File: src/rtl/result_collector_pkg.sv
// Shared defaults and the default-width FIFO entry layout for result_collector.
// The RESULT_PARITY_EN macro adds a stored parity bit to each entry.
package result_collector_pkg;

  localparam int DEF_NUM_CORES = 4;
  localparam int DEF_RES_W     = 8;
  localparam int DEF_DEPTH     = 8;
  localparam int CORE_ID_W     = $clog2(DEF_NUM_CORES);

  typedef struct packed {
    logic [CORE_ID_W-1:0] core_id;
    logic [DEF_RES_W-1:0] data;
`ifdef RESULT_PARITY_EN
    logic                 parity;
`endif
  } entry_t;

endpackage

File: src/rtl/result_fifo.sv
// First-word-fall-through synchronous FIFO; head reads as zero while empty.
module result_fifo #(
  parameter int WIDTH = 8,
  parameter int DEPTH = 8
) (
  input  logic                     clk,
  input  logic                     rst,
  input  logic                     i_push,
  input  logic [WIDTH-1:0]         i_push_data,
  input  logic                     i_pop,
  output logic [WIDTH-1:0]         o_head,
  output logic [$clog2(DEPTH):0]   o_count,
  output logic                     o_empty,
  output logic                     o_full
);

  localparam int PTR_W = $clog2(DEPTH);
  localparam int CNT_W = PTR_W + 1;

  logic [WIDTH-1:0] r_mem [DEPTH];
  logic [PTR_W-1:0] r_wr_ptr;
  logic [PTR_W-1:0] r_rd_ptr;
  logic [CNT_W-1:0] r_count;
  logic             w_do_push;
  logic             w_do_pop;

  assign o_empty   = (r_count == '0);
  assign o_full    = (r_count == CNT_W'(DEPTH));
  assign w_do_push = i_push && !o_full;
  assign w_do_pop  = i_pop && !o_empty;
  assign o_count   = r_count;
  assign o_head    = o_empty ? '0 : r_mem[r_rd_ptr];

  always_ff @(posedge clk) begin
    if (rst) begin
      r_wr_ptr <= '0;
      r_rd_ptr <= '0;
      r_count  <= '0;
    end else begin
      if (w_do_push) r_wr_ptr <= r_wr_ptr + 1'b1;
      if (w_do_pop)  r_rd_ptr <= r_rd_ptr + 1'b1;
      r_count <= r_count + CNT_W'(w_do_push) - CNT_W'(w_do_pop);
    end
  end

  // NOTE: storage is deliberately not reset; r_count qualifies every slot,
  // and the head mux hides stale contents while empty.
  always_ff @(posedge clk) begin
    if (w_do_push) r_mem[r_wr_ptr] <= i_push_data;
  end

endmodule

File: src/rtl/result_collector.sv
// Per-core result hold registers, round-robin arbiter and tagged output FIFO.
// Define RESULT_PARITY_EN to add the out_parity port and stored parity.
module result_collector
  import result_collector_pkg::*;
#(
  parameter int NUM_CORES = DEF_NUM_CORES,
  parameter int RES_W     = DEF_RES_W,
  parameter int DEPTH     = DEF_DEPTH
) (
  input  logic                         clk,
  input  logic                         rst,
  input  logic [NUM_CORES-1:0]         core_valid,
  input  logic [NUM_CORES*RES_W-1:0]   core_result,
  output logic [NUM_CORES-1:0]         core_ack,
  output logic                         out_valid,
  input  logic                         out_ready,
  output logic [RES_W-1:0]             out_data,
  output logic [$clog2(NUM_CORES)-1:0] out_core,
  output logic [$clog2(DEPTH):0]       out_count,
`ifdef RESULT_PARITY_EN
  output logic                         out_parity,
`endif
  output logic [NUM_CORES-1:0]         overflow
);

  localparam int ID_W = $clog2(NUM_CORES);

  typedef struct packed {
    logic [ID_W-1:0]  core_id;
    logic [RES_W-1:0] data;
`ifdef RESULT_PARITY_EN
    logic             parity;
`endif
  } fifo_entry_t;

  logic [NUM_CORES-1:0] r_hold_v;
  logic [RES_W-1:0]     r_hold_data [NUM_CORES];
  logic [ID_W-1:0]      r_last_grant;
  logic [NUM_CORES-1:0] r_core_ack;
  logic [NUM_CORES-1:0] r_overflow;

  logic [NUM_CORES-1:0] w_capture;
  logic [NUM_CORES-1:0] w_grant_vec;
  logic                 w_grant_any;
  logic [ID_W-1:0]      w_grant_idx;
  logic [ID_W-1:0]      w_cand;
  logic                 w_fifo_full;
  logic                 w_fifo_empty;
  fifo_entry_t          w_push_entry;
  fifo_entry_t          w_head;

  // NOTE: every combinational output gets a default first so no latch is inferred.
  always_comb begin
    w_grant_any = 1'b0;
    w_grant_idx = '0;
    w_cand      = '0;
    if (!w_fifo_full) begin
      for (int k = 1; k <= NUM_CORES; k++) begin
        w_cand = ID_W'((int'(r_last_grant) + k) % NUM_CORES);
        if (!w_grant_any && r_hold_v[w_cand]) begin
          w_grant_any = 1'b1;
          w_grant_idx = w_cand;
        end
      end
    end
    w_grant_vec = w_grant_any ? (NUM_CORES'(1) << w_grant_idx) : '0;
  end

  // A granted core frees its slot this edge, so a coincident strobe recaptures.
  assign w_capture = core_valid & (~r_hold_v | w_grant_vec);

  always_comb begin
    w_push_entry         = '0;
    w_push_entry.core_id = w_grant_idx;
    w_push_entry.data    = r_hold_data[w_grant_idx];
`ifdef RESULT_PARITY_EN
    w_push_entry.parity  = ^{w_grant_idx, r_hold_data[w_grant_idx]};
`endif
  end

  always_ff @(posedge clk) begin
    if (rst) begin
      r_hold_v     <= '0;
      r_last_grant <= ID_W'(NUM_CORES - 1);
      r_core_ack   <= '0;
      r_overflow   <= '0;
    end else begin
      r_core_ack <= w_grant_vec;
      if (w_grant_any) r_last_grant <= w_grant_idx;
      for (int i = 0; i < NUM_CORES; i++) begin
        if (w_capture[i])        r_hold_v[i]   <= 1'b1;
        else if (w_grant_vec[i]) r_hold_v[i]   <= 1'b0;
        else if (core_valid[i])  r_overflow[i] <= 1'b1;
      end
    end
  end

  always_ff @(posedge clk) begin
    for (int i = 0; i < NUM_CORES; i++) begin
      if (w_capture[i]) r_hold_data[i] <= core_result[i*RES_W +: RES_W];
    end
  end

  result_fifo #(
    .WIDTH ($bits(fifo_entry_t)),
    .DEPTH (DEPTH)
  ) u_fifo (
    .clk         (clk),
    .rst         (rst),
    .i_push      (w_grant_any),
    .i_push_data (w_push_entry),
    .i_pop       (out_ready),
    .o_head      (w_head),
    .o_count     (out_count),
    .o_empty     (w_fifo_empty),
    .o_full      (w_fifo_full)
  );

  assign out_valid = !w_fifo_empty;
  assign out_data  = w_head.data;
  assign out_core  = w_head.core_id;
`ifdef RESULT_PARITY_EN
  assign out_parity = w_head.parity;
`endif
  assign core_ack  = r_core_ack;
  assign overflow  = r_overflow;

endmodule

File: config.mk
export PLATFORM = asap7
export DESIGN_NAME = result_collector
export DESIGN_NICKNAME = d
export VERILOG_FILES = /design/src/rtl/result_collector_pkg.sv /design/src/rtl/result_fifo.sv /design/src/rtl/result_collector.sv
export SDC_FILE = /design/constraint.sdc
export NUM_CORES = 1
export LEC_CHECK = 0
export ABC_AREA = 1
export BUFFER_PORTS_ARGS = -buffer_cell BUFx2_ASAP7_75t_R
export CAP_MARGIN = 25
export CORE_UTILIZATION = 50
export CORNER = BC
export CTS_CLUSTER_DIAMETER = 10
export DETAILED_ROUTE_END_ITERATION = 10
export PLACE_DENSITY = 0.73
export SYNTH_ARGS = -nofsm -noshare
export SYNTH_HDL_FRONTEND = slang
export SYNTH_SLANG_ARGS = --single-unit
File: constraint.sdc
# times in ps, capacitances in fF
create_clock -name clk -period 260 [get_ports clk]
set_input_delay 78 -clock clk [delete_from_list [all_inputs] [get_ports clk]]
set_output_delay 78 -clock clk [all_outputs]
set_load 1 [all_outputs]
File: asap7_excerpts/config.mk
# Some lines of asap7/config.mk
# A value set with ?= is a default, which the design's own settings replace.
export DONT_USE_CELLS          = *x1p*_ASAP7* *xp*_ASAP7*
export DONT_USE_CELLS          += SDF* ICG*
export PLACE_DENSITY ?= 0.60
export MIN_ROUTING_LAYER       ?= M2
export MIN_CLK_ROUTING_LAYER   ?= M4
export MAX_ROUTING_LAYER       ?= M7
File: asap7_excerpts/tech.lef
# Some lines of asap7/lef/asap7_tech_1x_201209.lef
LAYER M2
  TYPE ROUTING ;
  DIRECTION HORIZONTAL ;
  WIDTH 0.018 ;
  PITCH 0.045 0.036 ;
END M2
LAYER M3
  TYPE ROUTING ;
  DIRECTION VERTICAL ;
  PITCH 0.036 ;
  WIDTH 0.018 ;
END M3
LAYER M4
  TYPE ROUTING ;
  DIRECTION HORIZONTAL ;
  PITCH 0.048 ;
  WIDTH 0.024 ;
END M4
LAYER M5
  TYPE ROUTING ;
  DIRECTION VERTICAL ;
  PITCH 0.048 ;
  WIDTH 0.024 ;
END M5
LAYER M6
  TYPE ROUTING ;
  DIRECTION HORIZONTAL ;
  PITCH 0.064 ;
  WIDTH 0.032 ;
END M6
LAYER M7
  TYPE ROUTING ;
  DIRECTION VERTICAL ;
  PITCH 0.064 ;
  WIDTH 0.032 ;
  TYPE ROUTING ;
  DIRECTION VERTICAL ;
END M7
# Some lines of asap7/lef/asap7sc7p5t_28_R_1x_220121a.lef
SITE asap7sc7p5t
  CLASS CORE ;
  SIZE 0.054 BY 0.270 ;
END asap7sc7p5t
File: asap7_excerpts/setRC.tcl
# Some lines of asap7/setRC.tcl
# kohm/um and fF/um, for estimates until the routed wires are extracted.
set_layer_rc -layer M2 -resistance 4.62311E-02 -capacitance 1.84542E-01
set_layer_rc -layer M3 -resistance 3.63251E-02 -capacitance 1.53955E-01
set_layer_rc -layer M4 -resistance 2.03083E-02 -capacitance 1.89434E-01
set_layer_rc -layer M5 -resistance 1.93005E-02 -capacitance 1.71593E-01
set_layer_rc -layer M6 -resistance 1.18619E-02 -capacitance 1.76146E-01
set_layer_rc -layer M7 -resistance 1.25311E-02 -capacitance 1.47030E-01
set_wire_rc -signal -resistance 3.23151E-02 -capacitance 1.73323E-01
set_wire_rc -clock -resistance 5.13971E-02 -capacitance 1.44549E-01
File: asap7_excerpts/cells.lib
/* An excerpt, not the whole library; the values are those that the flow read. It holds, for a
   selection of cell families, the type with the most total area after synthesis of the first run.
   It also covers part of the worst setup path after synthesis of the first run. Some of that path's
   arcs have their delay table, with only the index points near the path's slews and loads. The
   other tables are samples, cut to their first index points. All files have the units and
   conditions of the first. Other cells, attributes and tables are omitted. */
/* asap7/lib/NLDM/asap7sc7p5t_AO_RVT_FF_nldm_211120.lib.gz */
library (asap7sc7p5t_AO_RVT_FF_nldm_211120) {
  delay_model : table_lookup;
  capacitive_load_unit (1,ff);
  leakage_power_unit : "1pW";
  time_unit : "1ps";
  voltage_unit : "1V";
  input_threshold_pct_fall : 50;
  input_threshold_pct_rise : 50;
  nom_temperature : 0;
  nom_voltage : 0.77;
  output_threshold_pct_fall : 50;
  output_threshold_pct_rise : 50;
  slew_lower_threshold_pct_fall : 10;
  slew_lower_threshold_pct_rise : 10;
  slew_upper_threshold_pct_fall : 90;
  slew_upper_threshold_pct_rise : 90;
  operating_conditions (PVT_0P77V_0C) {
    process : 1;
    temperature : 0;
    voltage : 0.77;
  }
  lu_table_template (delay_template_7x7_x1) {
    variable_1 : input_net_transition;
    variable_2 : total_output_net_capacitance;
  }
  cell (AOI21x1_ASAP7_75t_R) {
    area : 0.11664;
    pin (Y) {
      direction : output;
      function : "(!A1 * !B) + (!A2 * !B)";
      max_capacitance : 23.04;
      timing () {
        related_pin : "A2";
        timing_sense : negative_unate;
        timing_type : combinational;
        cell_rise (delay_template_7x7_x1) {
          index_1 ("10, 20");
          index_2 ("2.88, 5.76, 11.52");
          values ( \
            "14.3608, 21.6687, 36.3202", \
            "16.7629, 24.143, 38.7732" \
          );
        }
      }
    }
    pin (A1) {
      direction : input;
      capacitance : 1.23979;
      rise_capacitance : 1.22328;
      fall_capacitance : 1.23979;
    }
    pin (A2) {
      direction : input;
      capacitance : 1.08977;
      rise_capacitance : 1.08884;
      fall_capacitance : 1.08977;
    }
    pin (B) {
      direction : input;
      capacitance : 1.24162;
      rise_capacitance : 1.24162;
      fall_capacitance : 1.23913;
    }
  }
}
/* asap7/lib/NLDM/asap7sc7p5t_INVBUF_RVT_FF_nldm_220122.lib.gz */
library (asap7sc7p5t_INVBUF_RVT_FF_nldm_211120) {
  lu_table_template (delay_template_7x7_x1) {
    variable_1 : input_net_transition;
    variable_2 : total_output_net_capacitance;
  }
  cell (INVx2_ASAP7_75t_R) {
    area : 0.05832;
    pin (Y) {
      direction : output;
      function : "!A";
      max_capacitance : 92.16;
      timing () {
        related_pin : "A";
        timing_sense : negative_unate;
        timing_type : combinational;
        cell_fall (delay_template_7x7_x1) {
          index_1 ("10, 20, 40");
          index_2 ("1.44, 2.88");
          values ( \
            "5.5889, 7.70026", \
            "7.02784, 9.84565", \
            "8.81972, 12.6278" \
          );
        }
      }
    }
    pin (A) {
      direction : input;
      capacitance : 1.32045;
      rise_capacitance : 1.31949;
      fall_capacitance : 1.32045;
    }
  }
}
/* asap7/lib/NLDM/asap7sc7p5t_OA_RVT_FF_nldm_211120.lib.gz */
library (asap7sc7p5t_OA_RVT_FF_nldm_211120) {
  lu_table_template (delay_template_7x7_x1) {
    variable_1 : input_net_transition;
    variable_2 : total_output_net_capacitance;
  }
  cell (OAI21x1_ASAP7_75t_R) {
    area : 0.11664;
    leakage_power () {
      value : 91.5746;
    }
    pin (Y) {
      direction : output;
      function : "(!A1 * !A2) + (!B)";
      max_capacitance : 46.08;
      timing () {
        related_pin : "A1";
        timing_sense : negative_unate;
        timing_type : combinational;
        cell_fall (delay_template_7x7_x1) {
          index_1 ("40, 80");
          index_2 ("0.72, 1.44");
          values ( \
            "8.97011, 11.4134", \
            "10.5055, 13.7112" \
          );
        }
      }
    }
    pin (A1) {
      direction : input;
      capacitance : 1.23921;
      rise_capacitance : 1.23921;
      fall_capacitance : 1.22492;
    }
    pin (A2) {
      direction : input;
      capacitance : 1.07892;
      rise_capacitance : 1.07761;
      fall_capacitance : 1.07892;
    }
    pin (B) {
      direction : input;
      capacitance : 1.37889;
      rise_capacitance : 1.37827;
      fall_capacitance : 1.37889;
    }
  }
}
/* asap7/lib/NLDM/asap7sc7p5t_SIMPLE_RVT_FF_nldm_211120.lib.gz */
library (asap7sc7p5t_SIMPLE_RVT_FF_nldm_250407) {
  lu_table_template (delay_template_7x7) {
    variable_1 : input_net_transition;
    variable_2 : total_output_net_capacitance;
  }
  cell (NAND2x1_ASAP7_75t_R) {
    area : 0.08748;
    cell_leakage_power : 73.0228;
    leakage_power () {
      value : 73.0228;
    }
    pin (Y) {
      direction : output;
      function : "(!A) + (!B)";
      max_capacitance : 46.08;
      timing () {
        related_pin : "B";
        timing_sense : negative_unate;
        timing_type : combinational;
        cell_rise (delay_template_7x7) {
          index_1 ("10, 20");
          index_2 ("0.72, 1.44, 2.88");
          values ( \
            "7.80387, 9.91639, 13.8902", \
            "10.0462, 12.84, 17.2648" \
          );
        }
      }
    }
    pin (A) {
      direction : input;
      capacitance : 1.07898;
      rise_capacitance : 1.07898;
      fall_capacitance : 1.04531;
    }
    pin (B) {
      direction : input;
      capacitance : 1.08055;
      rise_capacitance : 1.07894;
      fall_capacitance : 1.08055;
    }
  }
}
/* asap7/lib/NLDM/asap7sc7p5t_SEQ_RVT_FF_nldm_220123.lib */
library (asap7sc7p5t_SEQ_RVT_FF_nldm_220123) {
  power_lut_template (passive_power_template_7x1) {
    variable_1 : input_transition_time;
  }
  cell (DFFHQNx1_ASAP7_75t_R) {
    area : 0.2916;
    leakage_power () {
      value : 150.698;
    }
    pin (QN) {
      direction : output;
      function : "IQN";
      max_capacitance : 46.08;
    }
    pin (CLK) {
      direction : input;
      capacitance : 0.52201;
      rise_capacitance : 0.517449;
      fall_capacitance : 0.52201;
      internal_power () {
        when : "(!D * !QN)";
        fall_power (passive_power_template_7x1) {
          index_1 ("5, 10, 20");
          values ( \
            "0.729938, 0.724046, 0.718802" \
          );
        }
      }
    }
    pin (D) {
      direction : input;
      capacitance : 0.62135;
      rise_capacitance : 0.62135;
      fall_capacitance : 0.619256;
    }
    ff (IQN,IQNN) {
      clocked_on : "CLK";
      next_state : "!D";
    }
  }
}
The excerpt's cells in the synthesized netlist of the first run
instances and area
  cell type                      number  total area (µm²)
  DFFHQNx1                       139     40.532
  OAI21x1                        124     14.463
  NAND2x1                        145     12.685
  AOI21x1                        33      3.849
  INVx2                          2       0.117
  types not in the excerpt (27)  448     41.611
  all cells                      891     113.257

Cell delays on the worst setup path before layout of the first run
Ideal clock, no wire load.

launch
  path type = register -> register
  launch clock arrival = 0.0 ps

arc by arc
  cell type  timing arc  edges         input slew (ps)  load (fF)  arc delay (ps)
  DFFHQNx1   CLK -> QN   rise -> rise  0.0              4.64       46.5
  INVx1      A -> Y      rise -> fall  35.7             3.65       20.0
  NAND2x1    A -> Y      fall -> rise  25.4             2.22       18.4
  NAND2x2    B -> Y      rise -> fall  21.9             3.30       10.9
  NOR2x2     B -> Y      fall -> rise  14.2             5.60       14.5
  NAND2x2    B -> Y      rise -> fall  21.0             3.30       10.8
  NOR2x2     B -> Y      fall -> rise  14.0             3.36       11.2
  INVx2      A -> Y      rise -> fall  16.4             2.04       7.6
  NAND2x2    A -> Y      fall -> rise  8.9              10.92      21.9
  BUFx6f     A -> Y      rise -> rise  37.9             14.16      24.4
  NAND3x1    A -> Y      rise -> fall  18.3             1.09       8.7
  AOI21x1    A2 -> Y     fall -> rise  12.6             9.91       32.9
  OAI21x1    A1 -> Y     rise -> fall  61.7             1.08       11.2
  NAND2x1    B -> Y      fall -> rise  16.0             0.62       8.8

at the end point
  arrival time = 247.8 ps
  data required time = 244.6 ps
  slack = -3.2 ps

==> metrics, run 1 <==
status complete, but fails checks; violated checks setup timing; DP Wirelength 1520 um; Data required, critical path 182 ps; Crit. End Element output pin; Switching Share 39.4%; RSZ-0062 raised after global routing true; Die Wd 17.1 um; Die ar. 291 um^2; relative slew slack 70.6%; r2r setup slk -6 ps; Layout Nets 1057; Synthesized Nets 931; Die Y 17.1 um; Final Wtd Congestion 0.558; Routed WL 2100 um; Hold Path End r_hold_data[3][2]$_DFFE_PP_; crit share post-route 119%; Critical-path top delay cell DFFHQNx1; CP max stage delay 46 ps; Yosys reg bits 139; max-slew violation count 0; sequential share of power 26.7%; RR Endpoint r_hold_data[1][7]$_DFFE_PP_; GR M2 Demand/Resource 21.2%; Seq/Total Area, Yosys 35.8%; # H-tree levels 4; IO Pins 62; initial core utilization 50.8%; HP Class primary input to flip-flop; vias in the first global route 7106; transition time of the tightest slew-check pin 94.2 ps; PnR worst setup slack -50.0 ps; Synth area leaders DFFHQNx1, OAI21x1, NAND2x1; RR Startpoint r_last_grant[0]$_SDFFE_PP1P_; crit-path max FO 7; peak supply drop 10700 uV; post-route clock skew 4.97 ps; pwr/cell area 43000 mW/mm^2; largest family of logic cells by synthesized area simple AND/OR/NAND/NOR gates; Synth warnings 1; share of layout cells above drive strength 1 32.2%; Int Pwr 3.54 mW; Area Overhead vs Synth 20.0%; # DRC 0; largest net degree at the start of global routing 21; adder-cell share of the synthesized area 0.180%; Most Used Layer, Global Route M2; Worst EP arrival 232 ps; Mapped Cells 891; Setup CP Type flip-flop to output pin; ANT cells 0; CTS tree done; GRT M4 Usage 2.30%; Compound-Gate Fraction of Synth Area 26.9%; drt first-iter violations 82; CTS clk-pin slew, worst paths 14 ps; M3 wire length 1060 um; mapped cell area 113 um^2; GRT Resource Usage Total 9.12%; Hold Path Depth 3; cts bufs inserted 17; min cycle time layout 310 ps; PortBufs 61; Hold Startpoint core_result[26]; critical path startpoint category flip-flop; NetSw 2.30 mW; Leak 91.2 nW; # rows 55; Async S/R FF share, synth 0%; root buf cell BUFx4; first-pass GRT wire length 3400 um; endpoints failing setup 33; critical path cell sequence INVx2 -> BUFx6f -> AO21x1 -> AO21x1 -> NAND2x1 -> OA21x2 -> OA21x2 -> BUFx2; post-synth top area cell DFFHQNx1; Core Footprint 223 um^2; fmax 3230 MHz; length in cells of the worst reg-to-reg path 15; Mean Syn Cell Area 0.127 um^2; clock share of power 17.2%; XOR/XNOR share of the synthesized area 0.283%; grt ovf 0; Skew-Pair Late Insertion Delay 63 ps; Final Hold Viols 0; post-place setup slack -5.16 ps; Final ANT Viol Nets 0; Unique masters post-synth 32; post-DR wirelength/cell 1.85 um; Synth Flop Type DFFHQNx1; CTS Buffer Depth 2; number of max-cap violations 0; fin util 60.9%; wire length on M2 855 um; post-synth top area share 35.8%; simple-gate share of the synthesized area 29.8%; Routed M4 length 132 um; Filler cells 1189; clk sinks 139; DR vias 7598; GR Util M3 18.3%; DR pass1 iterations 4; Logic pwr share 56.1%; number of vias per cell 6.66
logic make-up after synthesis:
logic type / Yosys count
AND/OR/NAND/NOR: 331
AO/OA/AOI/OAI: 290
flip-flops: 139
buffers and inverters: 128
adder cells (fa/ha/maj): 1
XOR/XNOR: 2
cell usage after synthesis (2+ instances only):
library cell,n
BUFx6f,6
BUFx2,40
NOR2x2,9
INVx2,2
AO21x1,102
OA21x2,28
INVx1,72
NOR3x1,2
OAI21x1,124
NAND2x1,145
NAND2x2,9
AOI21x1,33
NOR2x1,27
OR2x2,64
AND2x2,6
AND3x1,18
BUFx4f,3
BUFx3,2
DFFHQNx1,139
NAND3x1,48
worst max-delay path by stage:
stage / from / end / slack (ps) / cells past startpoint
final: flip-flop / out_data[6] / -50 / 8
after global routing: flip-flop / out_core[0] / -58 / 8
after CTS: flip-flop / out_core[0] / -50 / 8
after detailed placement: r_last_grant[0]$_SDFFE_PP1P_ / u_fifo.r_mem[7][2]$_DFFE_PP_ / -5 / 14
after global placement: r_last_grant[0]$_SDFFE_PP1P_ / u_fifo.r_mem[7][2]$_DFFE_PP_ / -3 / 14
after floorplan: r_hold_v[1]$_SDFFE_PP0P_ / u_fifo.r_mem[0][6]$_DFFE_PP_ / 0.2 / 13
power groups by stage:
stage	Clock (mW)	Sequential, mW	Combinational (mW)
2_1_floorplan	0	1.57	2.41
3_3_place_gp	0	1.59	3.07
3_5_place_dp	0	1.59	3.09
4_1_cts	1.01	1.56	3.17
5_1_grt	1.04	1.58	3.41
6_report	1.01	1.56	3.28
layout by cell type (no fill, tap or decap), drive strengths merged:
cell | Yosys | final
NOR3 | 2 | 2
AND4 | 1 | 1
OR4 | 1 | 1
FA | 1 | 1
INV | 76 | 80
NAND2 | 154 | 154
OA211 | 1 | 1
BUF | 52 | 187
AO21 | 102 | 102
OAI21 | 124 | 124
DFFHQN | 139 | 139
AND2 | 6 | 6
AO32 | 1 | 1
NOR2 | 36 | 36
XNOR2 | 1 | 1
OA21 | 28 | 28
NAND3 | 48 | 48
OR2 | 64 | 64
AOI21 | 33 | 33
OR5 | 1 | 1
AND3 | 18 | 18
XOR2 | 1 | 1
AOI22 | 1 | 1
final cells by class:
type	instances	area (um^2)	area share, %
Timing Repair Buffer	159	16.1	11.9
Clock buffer	28	6.12	4.51
Tap cell	110	3.21	2.36
Multi-Input combinational cell	624	66.0	48.6
Clock inverter	4	0.321	0.236
Inverter	76	3.53	2.60
Sequential cell	139	40.6	29.9
registers in the layout (all words and copies together) (netlist names), named ones only:
name / cells
u_fifo.r_mem: 80
r_hold_data: 32
core_ack: 4
overflow: 4
r_hold_v: 4
u_fifo.o_count: 4
u_fifo.r_rd_ptr: 3
u_fifo.r_wr_ptr: 3
r_last_grant: 2
stage by stage:
stage / hold WS (ps) / power, mW / instance area [um^2] / setup TNS [ps] / cells
after floorplan: 35.4 / 3.98 / 113 / 0 / 891
after global placement: 36.2 / 4.66 / 125 / -13.9 / 1079
after detailed placement: 36.5 / 4.68 / 125 / -138 / 1079
after CTS: 29.9 / 5.74 / 133 / -492 / 1124
after global routing: 28.9 / 6.03 / 136 / -1268 / 1140
final: 31.9 / 5.85 / 136 / -546 / 1140
routing by layer:
metal / share of wire, % / vias to the layer above
M1: - / 3167
M6: 0 / 0
M5: 2.6 / 0
M3: 50 / 262
M2: 41 / 4119
M4: 6.3 / 50
M7: 0 / -
repair_timing:
item	4_1_cts	5_1_grt
setup buffers	10	14
endpoints found under the setup margin	53	112
hold buffers	0	0
pin swaps	5	39
gates cloned	3	2
gates resized for setup	16	21
worst max-delay path, delay by kind of cell, from the launching register on:
kind | cells | cell delay, ps
buf+inv | 3 | 44
flops | 1 | 46
simple gates | 1 | 10
compound gates | 4 | 66
(Power assumes the default switching activity.)
==> run 2: changes to the inputs <==
--- a/config.mk
+++ b/config.mk
@@ -5,7 +5,6 @@
 export SDC_FILE = /design/constraint.sdc
 export NUM_CORES = 1
 export LEC_CHECK = 0
-export ABC_AREA = 1
 export BUFFER_PORTS_ARGS = -buffer_cell BUFx2_ASAP7_75t_R
 export CAP_MARGIN = 25
 export CORE_UTILIZATION = 50
==> constraint.sdc (replaced) <==
# times in ps, capacitances in fF
create_clock -name clk -period 272 [get_ports clk]
set_input_delay 81.6 -clock clk [delete_from_list [all_inputs] [get_ports clk]]
set_output_delay 81.6 -clock clk [all_outputs]
set_load 1 [all_outputs]
==> run 2 against run 1 <==
  * The flow still finishes with violations (setup timing)
  * Power down 40%
  * Clock skew fell by 0.91 ps
  * Routed wire length shrank 12%
  * First-iteration DRC count increased to 2.7 times the previous value
  * Sequential power down 9.6%
  * Die area down 14%
  * Largest power group is now registers
  * Combinational power fell by 60%
  * Core utilization is 3.0 points lower
  * Clock-buffer cell count fell by 4
==> metrics, run 2 <==
status complete, but fails checks; violated checks setup timing; largest net degree at the start of global routing 25 (+19%); CTS Buffer Depth 2 (unchanged); Mean Syn Cell Area 0.128 um^2 (+0.61%); initial core utilization 51.5% (+0.73 points); post-synth top area cell DFFHQNx1; crit share post-route 114%; PnR worst setup slack -37.1 ps (+12.9 ps); # rows 50 (-9.1%); relative slew slack 73.1% (+2.5 points); Final ANT Viol Nets 0 (unchanged); clk sinks 139 (unchanged); FF+latch area 40.5 um^2 (about the same); CTS tree done; fin cells 911 (-20%); IO Pins 62 (unchanged); number of vias per cell 7.19 (+7.9%); # H-tree levels 4 (unchanged); total negative setup slack -360 ps (+186 ps); DR vias 6554 (-14%); fin util 57.9% (-3.0 points); Synth area leaders DFFHQNx1, NAND2x1, OA21x2; max FFs per register 80 (unchanged); max-slew violation count 0 (unchanged); Core Footprint 186 um^2 (-17%); Mapped Cells 749 (-16%); min cycle time layout 309 ps; GRT Resource Usage Total 9.31% (+0.19 points); # DRC 0 (unchanged); Filler cells 904 (-24%); Setup CP Type flip-flop to output pin; crit-path max FO 8 (+1); Worst EP arrival 228 ps (-4 ps); Unique masters post-synth 35 (+9.4%); biggest regs u_fifo.r_mem (80), r_hold_data (32); top post-synthesis cells by count DFFHQNx1, NAND2x1, INVx1, OA21x2, OA211x2; first-pass GRT wire length 2970 um (-12%); Seq/Total Area, Yosys 42.3% (+6.5 points); endpoints failing setup 10 (-70%); Crit. End Element output pin; Synth warnings 1 (unchanged); transition time of the tightest slew-check pin 86.1 ps (-8.09 ps); post-route clock skew 4.06 ps (-0.909 ps); Die ar. 251 um^2 (-14%); hold_buf cts 0 (unchanged); Async S/R FF share, synth 0% (unchanged); Layout Nets 838 (-21%); peak supply drop 8160 uV (-24%); most common library cell in the layout ignoring fill and taps DFFHQNx1; Routed WL 1860 um (-12%); Synth Flop Type DFFHQNx1; grt ovf 0 (unchanged); Final Wtd Congestion 0.566 (+1.3%); RSZ-0062 raised after global routing true; Die Wd 15.8 um (-7.1%); number of max-cap violations 0 (unchanged); count leader, synth DFFHQNx1; area occupied by multi-input gates 46.3 um^2 (-30%); PortBufs 61 (unchanged); Die Y 15.8 um (-7.1%); post-synth top area share 42.3% (+6.5 points); commonest cells after routing, fill and taps aside DFFHQNx1, NAND2x1, INVx1, OA21x2, BUFx2; Skew-Pair Late Insertion Delay 62 ps (about the same); ANT cells 0 (unchanged); HP Class primary input to flip-flop; Yosys reg bits 139 (unchanged); Data required, critical path 190 ps (+8 ps); post-DR wirelength/cell 2.04 um (+11%); CTS clk-pin slew, worst paths 13 ps (about the same); mapped cell area 95.8 um^2 (-15%); Biggest register u_fifo.r_mem; Area Overhead vs Synth 12.4%; DR pass1 iterations 4 (unchanged); r2r setup slk 26 ps (+32 ps); Synthesized Nets 789 (-15%); pwr/cell area 32700 mW/mm^2 (-24%); DP Wirelength 1270 um (-16%); share of layout cells above drive strength 1 38.0% (+5.7 points); vias in the first global route 6152 (-13%); root buf cell BUFx4; critical path startpoint category flip-flop; Final Hold Viols 0 (unchanged); Post-Place Cells 869 (-19%); fmax 3240 MHz; Leak 70.6 nW (-23%); cts bufs inserted 17 (unchanged); drt first-iter violations 222 (+170%)
## run 2: changes by cell type after synthesis, moves of 41 or more
cell and change:
OR2x2 -62, OA211x2 +41, AO21x1 -82, NAND3x1 -48, OA21x2 +58, OAI21x1 -116
## run 2: per-stage QoR
step | instance area (um^2) | hold slack (ps) | setup WS, ps | power [mW]
after floorplan | 95.8 | 44.1 | 32.0 | 2.50
after global placement | 99.6 | 44.9 | 20.7 | 2.63
after detailed placement | 99.6 | 44.7 | 16.9 | 2.64
after CTS | 107 | 30.2 | -37.4 | 3.51
after global routing | 108 | 27.6 | -44.7 | 3.63
final | 108 | 32.0 | -37.1 | 3.53
## run 2: worst max-delay path, stage by stage, from the launching register on
cell	delay, ps
DFFHQNx2	45
BUFx12f	18
BUFx12f	17
NAND2x1	6
OA211x2	26
OR3x1	20
AND3x1	14
BUFx3	13
## run 2: layer usage
| metal | routed length, um | share of wire, % | global-route usage [%] | up-vias |
|---|---|---|---|---|
| M2 | 744 | 40 | 21.4 | 3570 |
| M7 | 0 | 0 | 0 | - |
| M5 | 50 | 2.7 | 2.53 | 0 |
| M4 | 163 | 8.8 | 3.08 | 42 |
| M3 | 904 | 49 | 18.4 | 347 |
| M6 | 0 | 0 | 0 | 0 |
| M1 | - | - | - | 2595 |
## run 2: timing repair
item,CTS,global route
setup buffers,3,1
resized for setup,29,7
setup endpoints to repair,11,11
gates cloned,6,0
pin swaps,26,26
## run 2: power breakdown
| part | internal, mW | switching [mW] |
|---|---|---|
| clock network | 0.488 | 0.322 |
| logic | 0.749 | 0.558 |
| registers | 1.21 | 0.194 |
| total | 2.45 | 1.07 |
## run 2: worst paths after layout
check	to	cells after the start	startpoint
setup reg to reg	u_fifo.r_mem[5][4]$_DFFE_PP_	6	r_hold_v[3]$_SDFFE_PP0P_
hold reg to reg	u_fifo.r_mem[5][0]$_DFFE_PP_	2	u_fifo.r_mem[5][0]$_DFFE_PP_
hold / removal	r_hold_data[1][2]$_DFFE_PP_	2	core_result[10]
setup / recovery	out_data[0]	7	flip-flop
## run 2: cells by family after synthesis
family	Yosys count	share of synthesized area [%]
buf+inv	151	9.67
flops	139	42.3
xor+xnor	6	1.00
fa+ha+maj	1	0.213
simple gates	240	22.6
compound gates	212	24.2
## run 2: final cells by class
cell class | count | area share (%)
Multi-Input combinational cell | 459 | 43.0
Sequential cell | 139 | 37.7
Timing Repair Buffer | 88 | 7.88
Clock buffer | 24 | 4.32
Inverter | 93 | 3.83
Tap cell | 100 | 2.71
Clock inverter | 8 | 0.596
==> run 3: changes to the inputs <==
--- a/config.mk
+++ b/config.mk
@@ -11,7 +11,7 @@
 export CORNER = BC
 export CTS_CLUSTER_DIAMETER = 10
 export DETAILED_ROUTE_END_ITERATION = 10
-export PLACE_DENSITY = 0.73
+export PLACE_DENSITY_LB_ADDON = 0.1
 export SYNTH_ARGS = -nofsm -noshare
 export SYNTH_HDL_FRONTEND = slang
 export SYNTH_SLANG_ARGS = --single-unit
==> run 3 against run 2 <==
  * The run still ends with setup timing unresolved
  * Flip-flop and latch count stayed put
  * Core utilization hardly changed
  * Global-route usage hardly changed
  * Sequential power hardly changed
  * Worst hold slack worse by 0.33 ps
  * Via count is 0.32% higher
  * Power is 3.0% higher
  * Routed wire length is 0.75% higher
  * Largest power group unchanged
==> metrics, run 3 (synthesized netlist as in run 2, its figures left out) <==
peak supply drop 9500 uV (+16%); clk sinks 139 (unchanged); post-DR wirelength/cell 2.06 um (+0.75%); crit-path max FO 8 (unchanged); # DRC 0 (unchanged); DR vias 6575 (+0.32%); pwr/cell area 33700 mW/mm^2 (+2.9%); status complete, but fails checks; most common library cell in the layout ignoring fill and taps DFFHQNx1; DP Wirelength 1300 um (+2.2%); first-pass GRT wire length 2970 um (-0.24%); initial core utilization 51.5% (unchanged); FF+latch area 40.5 um^2 (unchanged); max FFs per register 80 (unchanged); min cycle time layout 308 ps (-0.806 ps); Biggest register u_fifo.r_mem; root buf cell BUFx4; Data required, critical path 190 ps (about the same); CP endpoint out_core[1]; vias in the first global route 6157 (+0.081%); drt first-iter violations 178 (-20%); Routed WL 1880 um (+0.75%); RSZ-0062 raised after global routing true; Layout Nets 838 (unchanged); WHS 31.7 ps (-0.326 ps); Final Wtd Congestion 0.560 (-1.1%); CTS clk-pin slew, worst paths 13 ps (about the same); PortBufs 61 (unchanged); Core Footprint 186 um^2 (unchanged); fin util 58.0% (about the same); # rows 50 (unchanged); violated checks setup timing; area occupied by multi-input gates 46.0 um^2 (-0.63%); length in cells of the worst reg-to-reg path 6 (unchanged); PnR worst setup slack -36.3 ps (+0.806 ps); biggest regs u_fifo.r_mem (80), r_hold_data (32); max-slew violation count 0 (unchanged); Die Y 15.8 um (unchanged); commonest cells after routing, fill and taps aside DFFHQNx1, NAND2x1, INVx1, OA21x2, BUFx2; Final Power 3.63 mW (+3.0%); RR Startpoint r_hold_v[1]$_SDFFE_PP0P_; CTS tree done; Skew-Pair Late Insertion Delay 62 ps (about the same); CTS Buffer Depth 2 (unchanged); relative slew slack 78.8% (+5.7 points); Post-Place Cells 869 (unchanged); crit share post-route 113% (-0.30 points); HP Class primary input to flip-flop; ANT cells 0 (unchanged); DR pass1 iterations 4 (unchanged); Die Wd 15.8 um (unchanged); transition time of the tightest slew-check pin 68.0 ps (-18.2 ps); Area Overhead vs Synth 12.5% (about the same); share of layout cells above drive strength 1 37.4% (-0.62 points); largest net degree at the start of global routing 25 (unchanged); Filler cells 1008 (+12%); fin cells 911 (unchanged); Final Hold Viols 0 (unchanged); Final ANT Viol Nets 0 (unchanged); RR Endpoint u_fifo.r_mem[5][7]$_DFFE_PP_; fmax 3240 MHz (+0.26%); Worst EP arrival 227 ps (about the same); number of vias per cell 7.22 (+0.32%); grt ovf 0 (unchanged); IO Pins 62 (unchanged); r2r setup slk 32 ps (+6 ps); Setup CP Type flip-flop to output pin; Crit. End Element output pin; Die ar. 251 um^2 (unchanged); critical path startpoint category flip-flop; GRT Resource Usage Total 9.30% (-0.0094 points); post-place setup slack 17.0 ps (+0.100 ps); # H-tree levels 4 (unchanged); endpoints failing setup 10 (unchanged); Leak 70.1 nW (-0.68%); post-route clock skew 4.38 ps (+0.328 ps); number of max-cap violations 0 (unchanged); cts bufs inserted 17 (unchanged)
-- run 3: cell count changes in the layout (fill, tap and decap cells not counted), moves of 3 or more --
cell / before / now
NAND2x1: 121 / 126
NAND2x2: 6 / 1
BUFx12f: 7 / 3
BUFx3: 26 / 22
BUFx6f: 1 / 5
BUFx2: 54 / 57
BUFx24: 1 / 4
-- run 3: cell type report --
class / instances / area share, %
Multi-Input combinational cell: 459 / 42.7
Tap cell: 100 / 2.71
Sequential cell: 139 / 37.6
Clock buffer: 24 / 5.25
Timing Repair Buffer: 88 / 7.20
Clock inverter: 8 / 0.677
Inverter: 93 / 3.83
-- run 3: worst max-delay path: stages (launching register included) --
cell and delay (ps):
DFFHQNx2 41, BUFx6f 19, BUFx6f 18, NAND2x1 6
OA211x2 27, OR3x1 20, AND3x1 15, BUFx2 15
-- run 3: worst min path at each step --
stage / startpoint / endpoint / slack, ps / depth (start not counted)
global placement: u_fifo.r_mem[5][2]$_DFFE_PP_ / u_fifo.r_mem[5][2]$_DFFE_PP_ / 45 / 2
CTS: core_result[10] / r_hold_data[1][2]$_DFFE_PP_ / 30 / 2
finish: core_result[14] / r_hold_data[1][6]$_DFFE_PP_ / 32 / 2
detailed placement: u_fifo.r_mem[7][6]$_DFFE_PP_ / u_fifo.r_mem[7][6]$_DFFE_PP_ / 45 / 2
floorplan: u_fifo.r_mem[1][0]$_DFFE_PP_ / u_fifo.r_mem[1][0]$_DFFE_PP_ / 44 / 2
global route: core_result[10] / r_hold_data[1][2]$_DFFE_PP_ / 28 / 2
-- run 3: report_power, final --
group	switching [mW]	total, mW	internal (mW)
clock	0.340	0.955	0.615
sequential	0.191	1.40	1.21
combinational	0.545	1.27	0.727
-- run 3: stage by stage --
stage	area, um^2	setup TNS [ps]
floorplan	95.8	0
finish	108	-342
global route	108	-420
global placement	99.6	0
detailed placement	99.6	0
CTS	107	-345
-- run 3: what timing repair did --
item / in CTS / in global routing
pin swaps: 1 / 2
setup buffers: 3 / 2
resized for setup: 17 / 6
hold buffers: 0 / 0
cloned: 3 / 2
endpoints found under the setup margin: 11 / 11
-- run 3: per-layer routing --
layer / up-vias / wire [um] / track usage [%]
M6: 0 / 0 / 0
M5: 0 / 53 / 2.46
M1: 2595 / - / -
M3: 320 / 901 / 18.4
M7: - / 0 / 0
M4: 54 / 140 / 2.73
M2: 3606 / 779 / 21.7
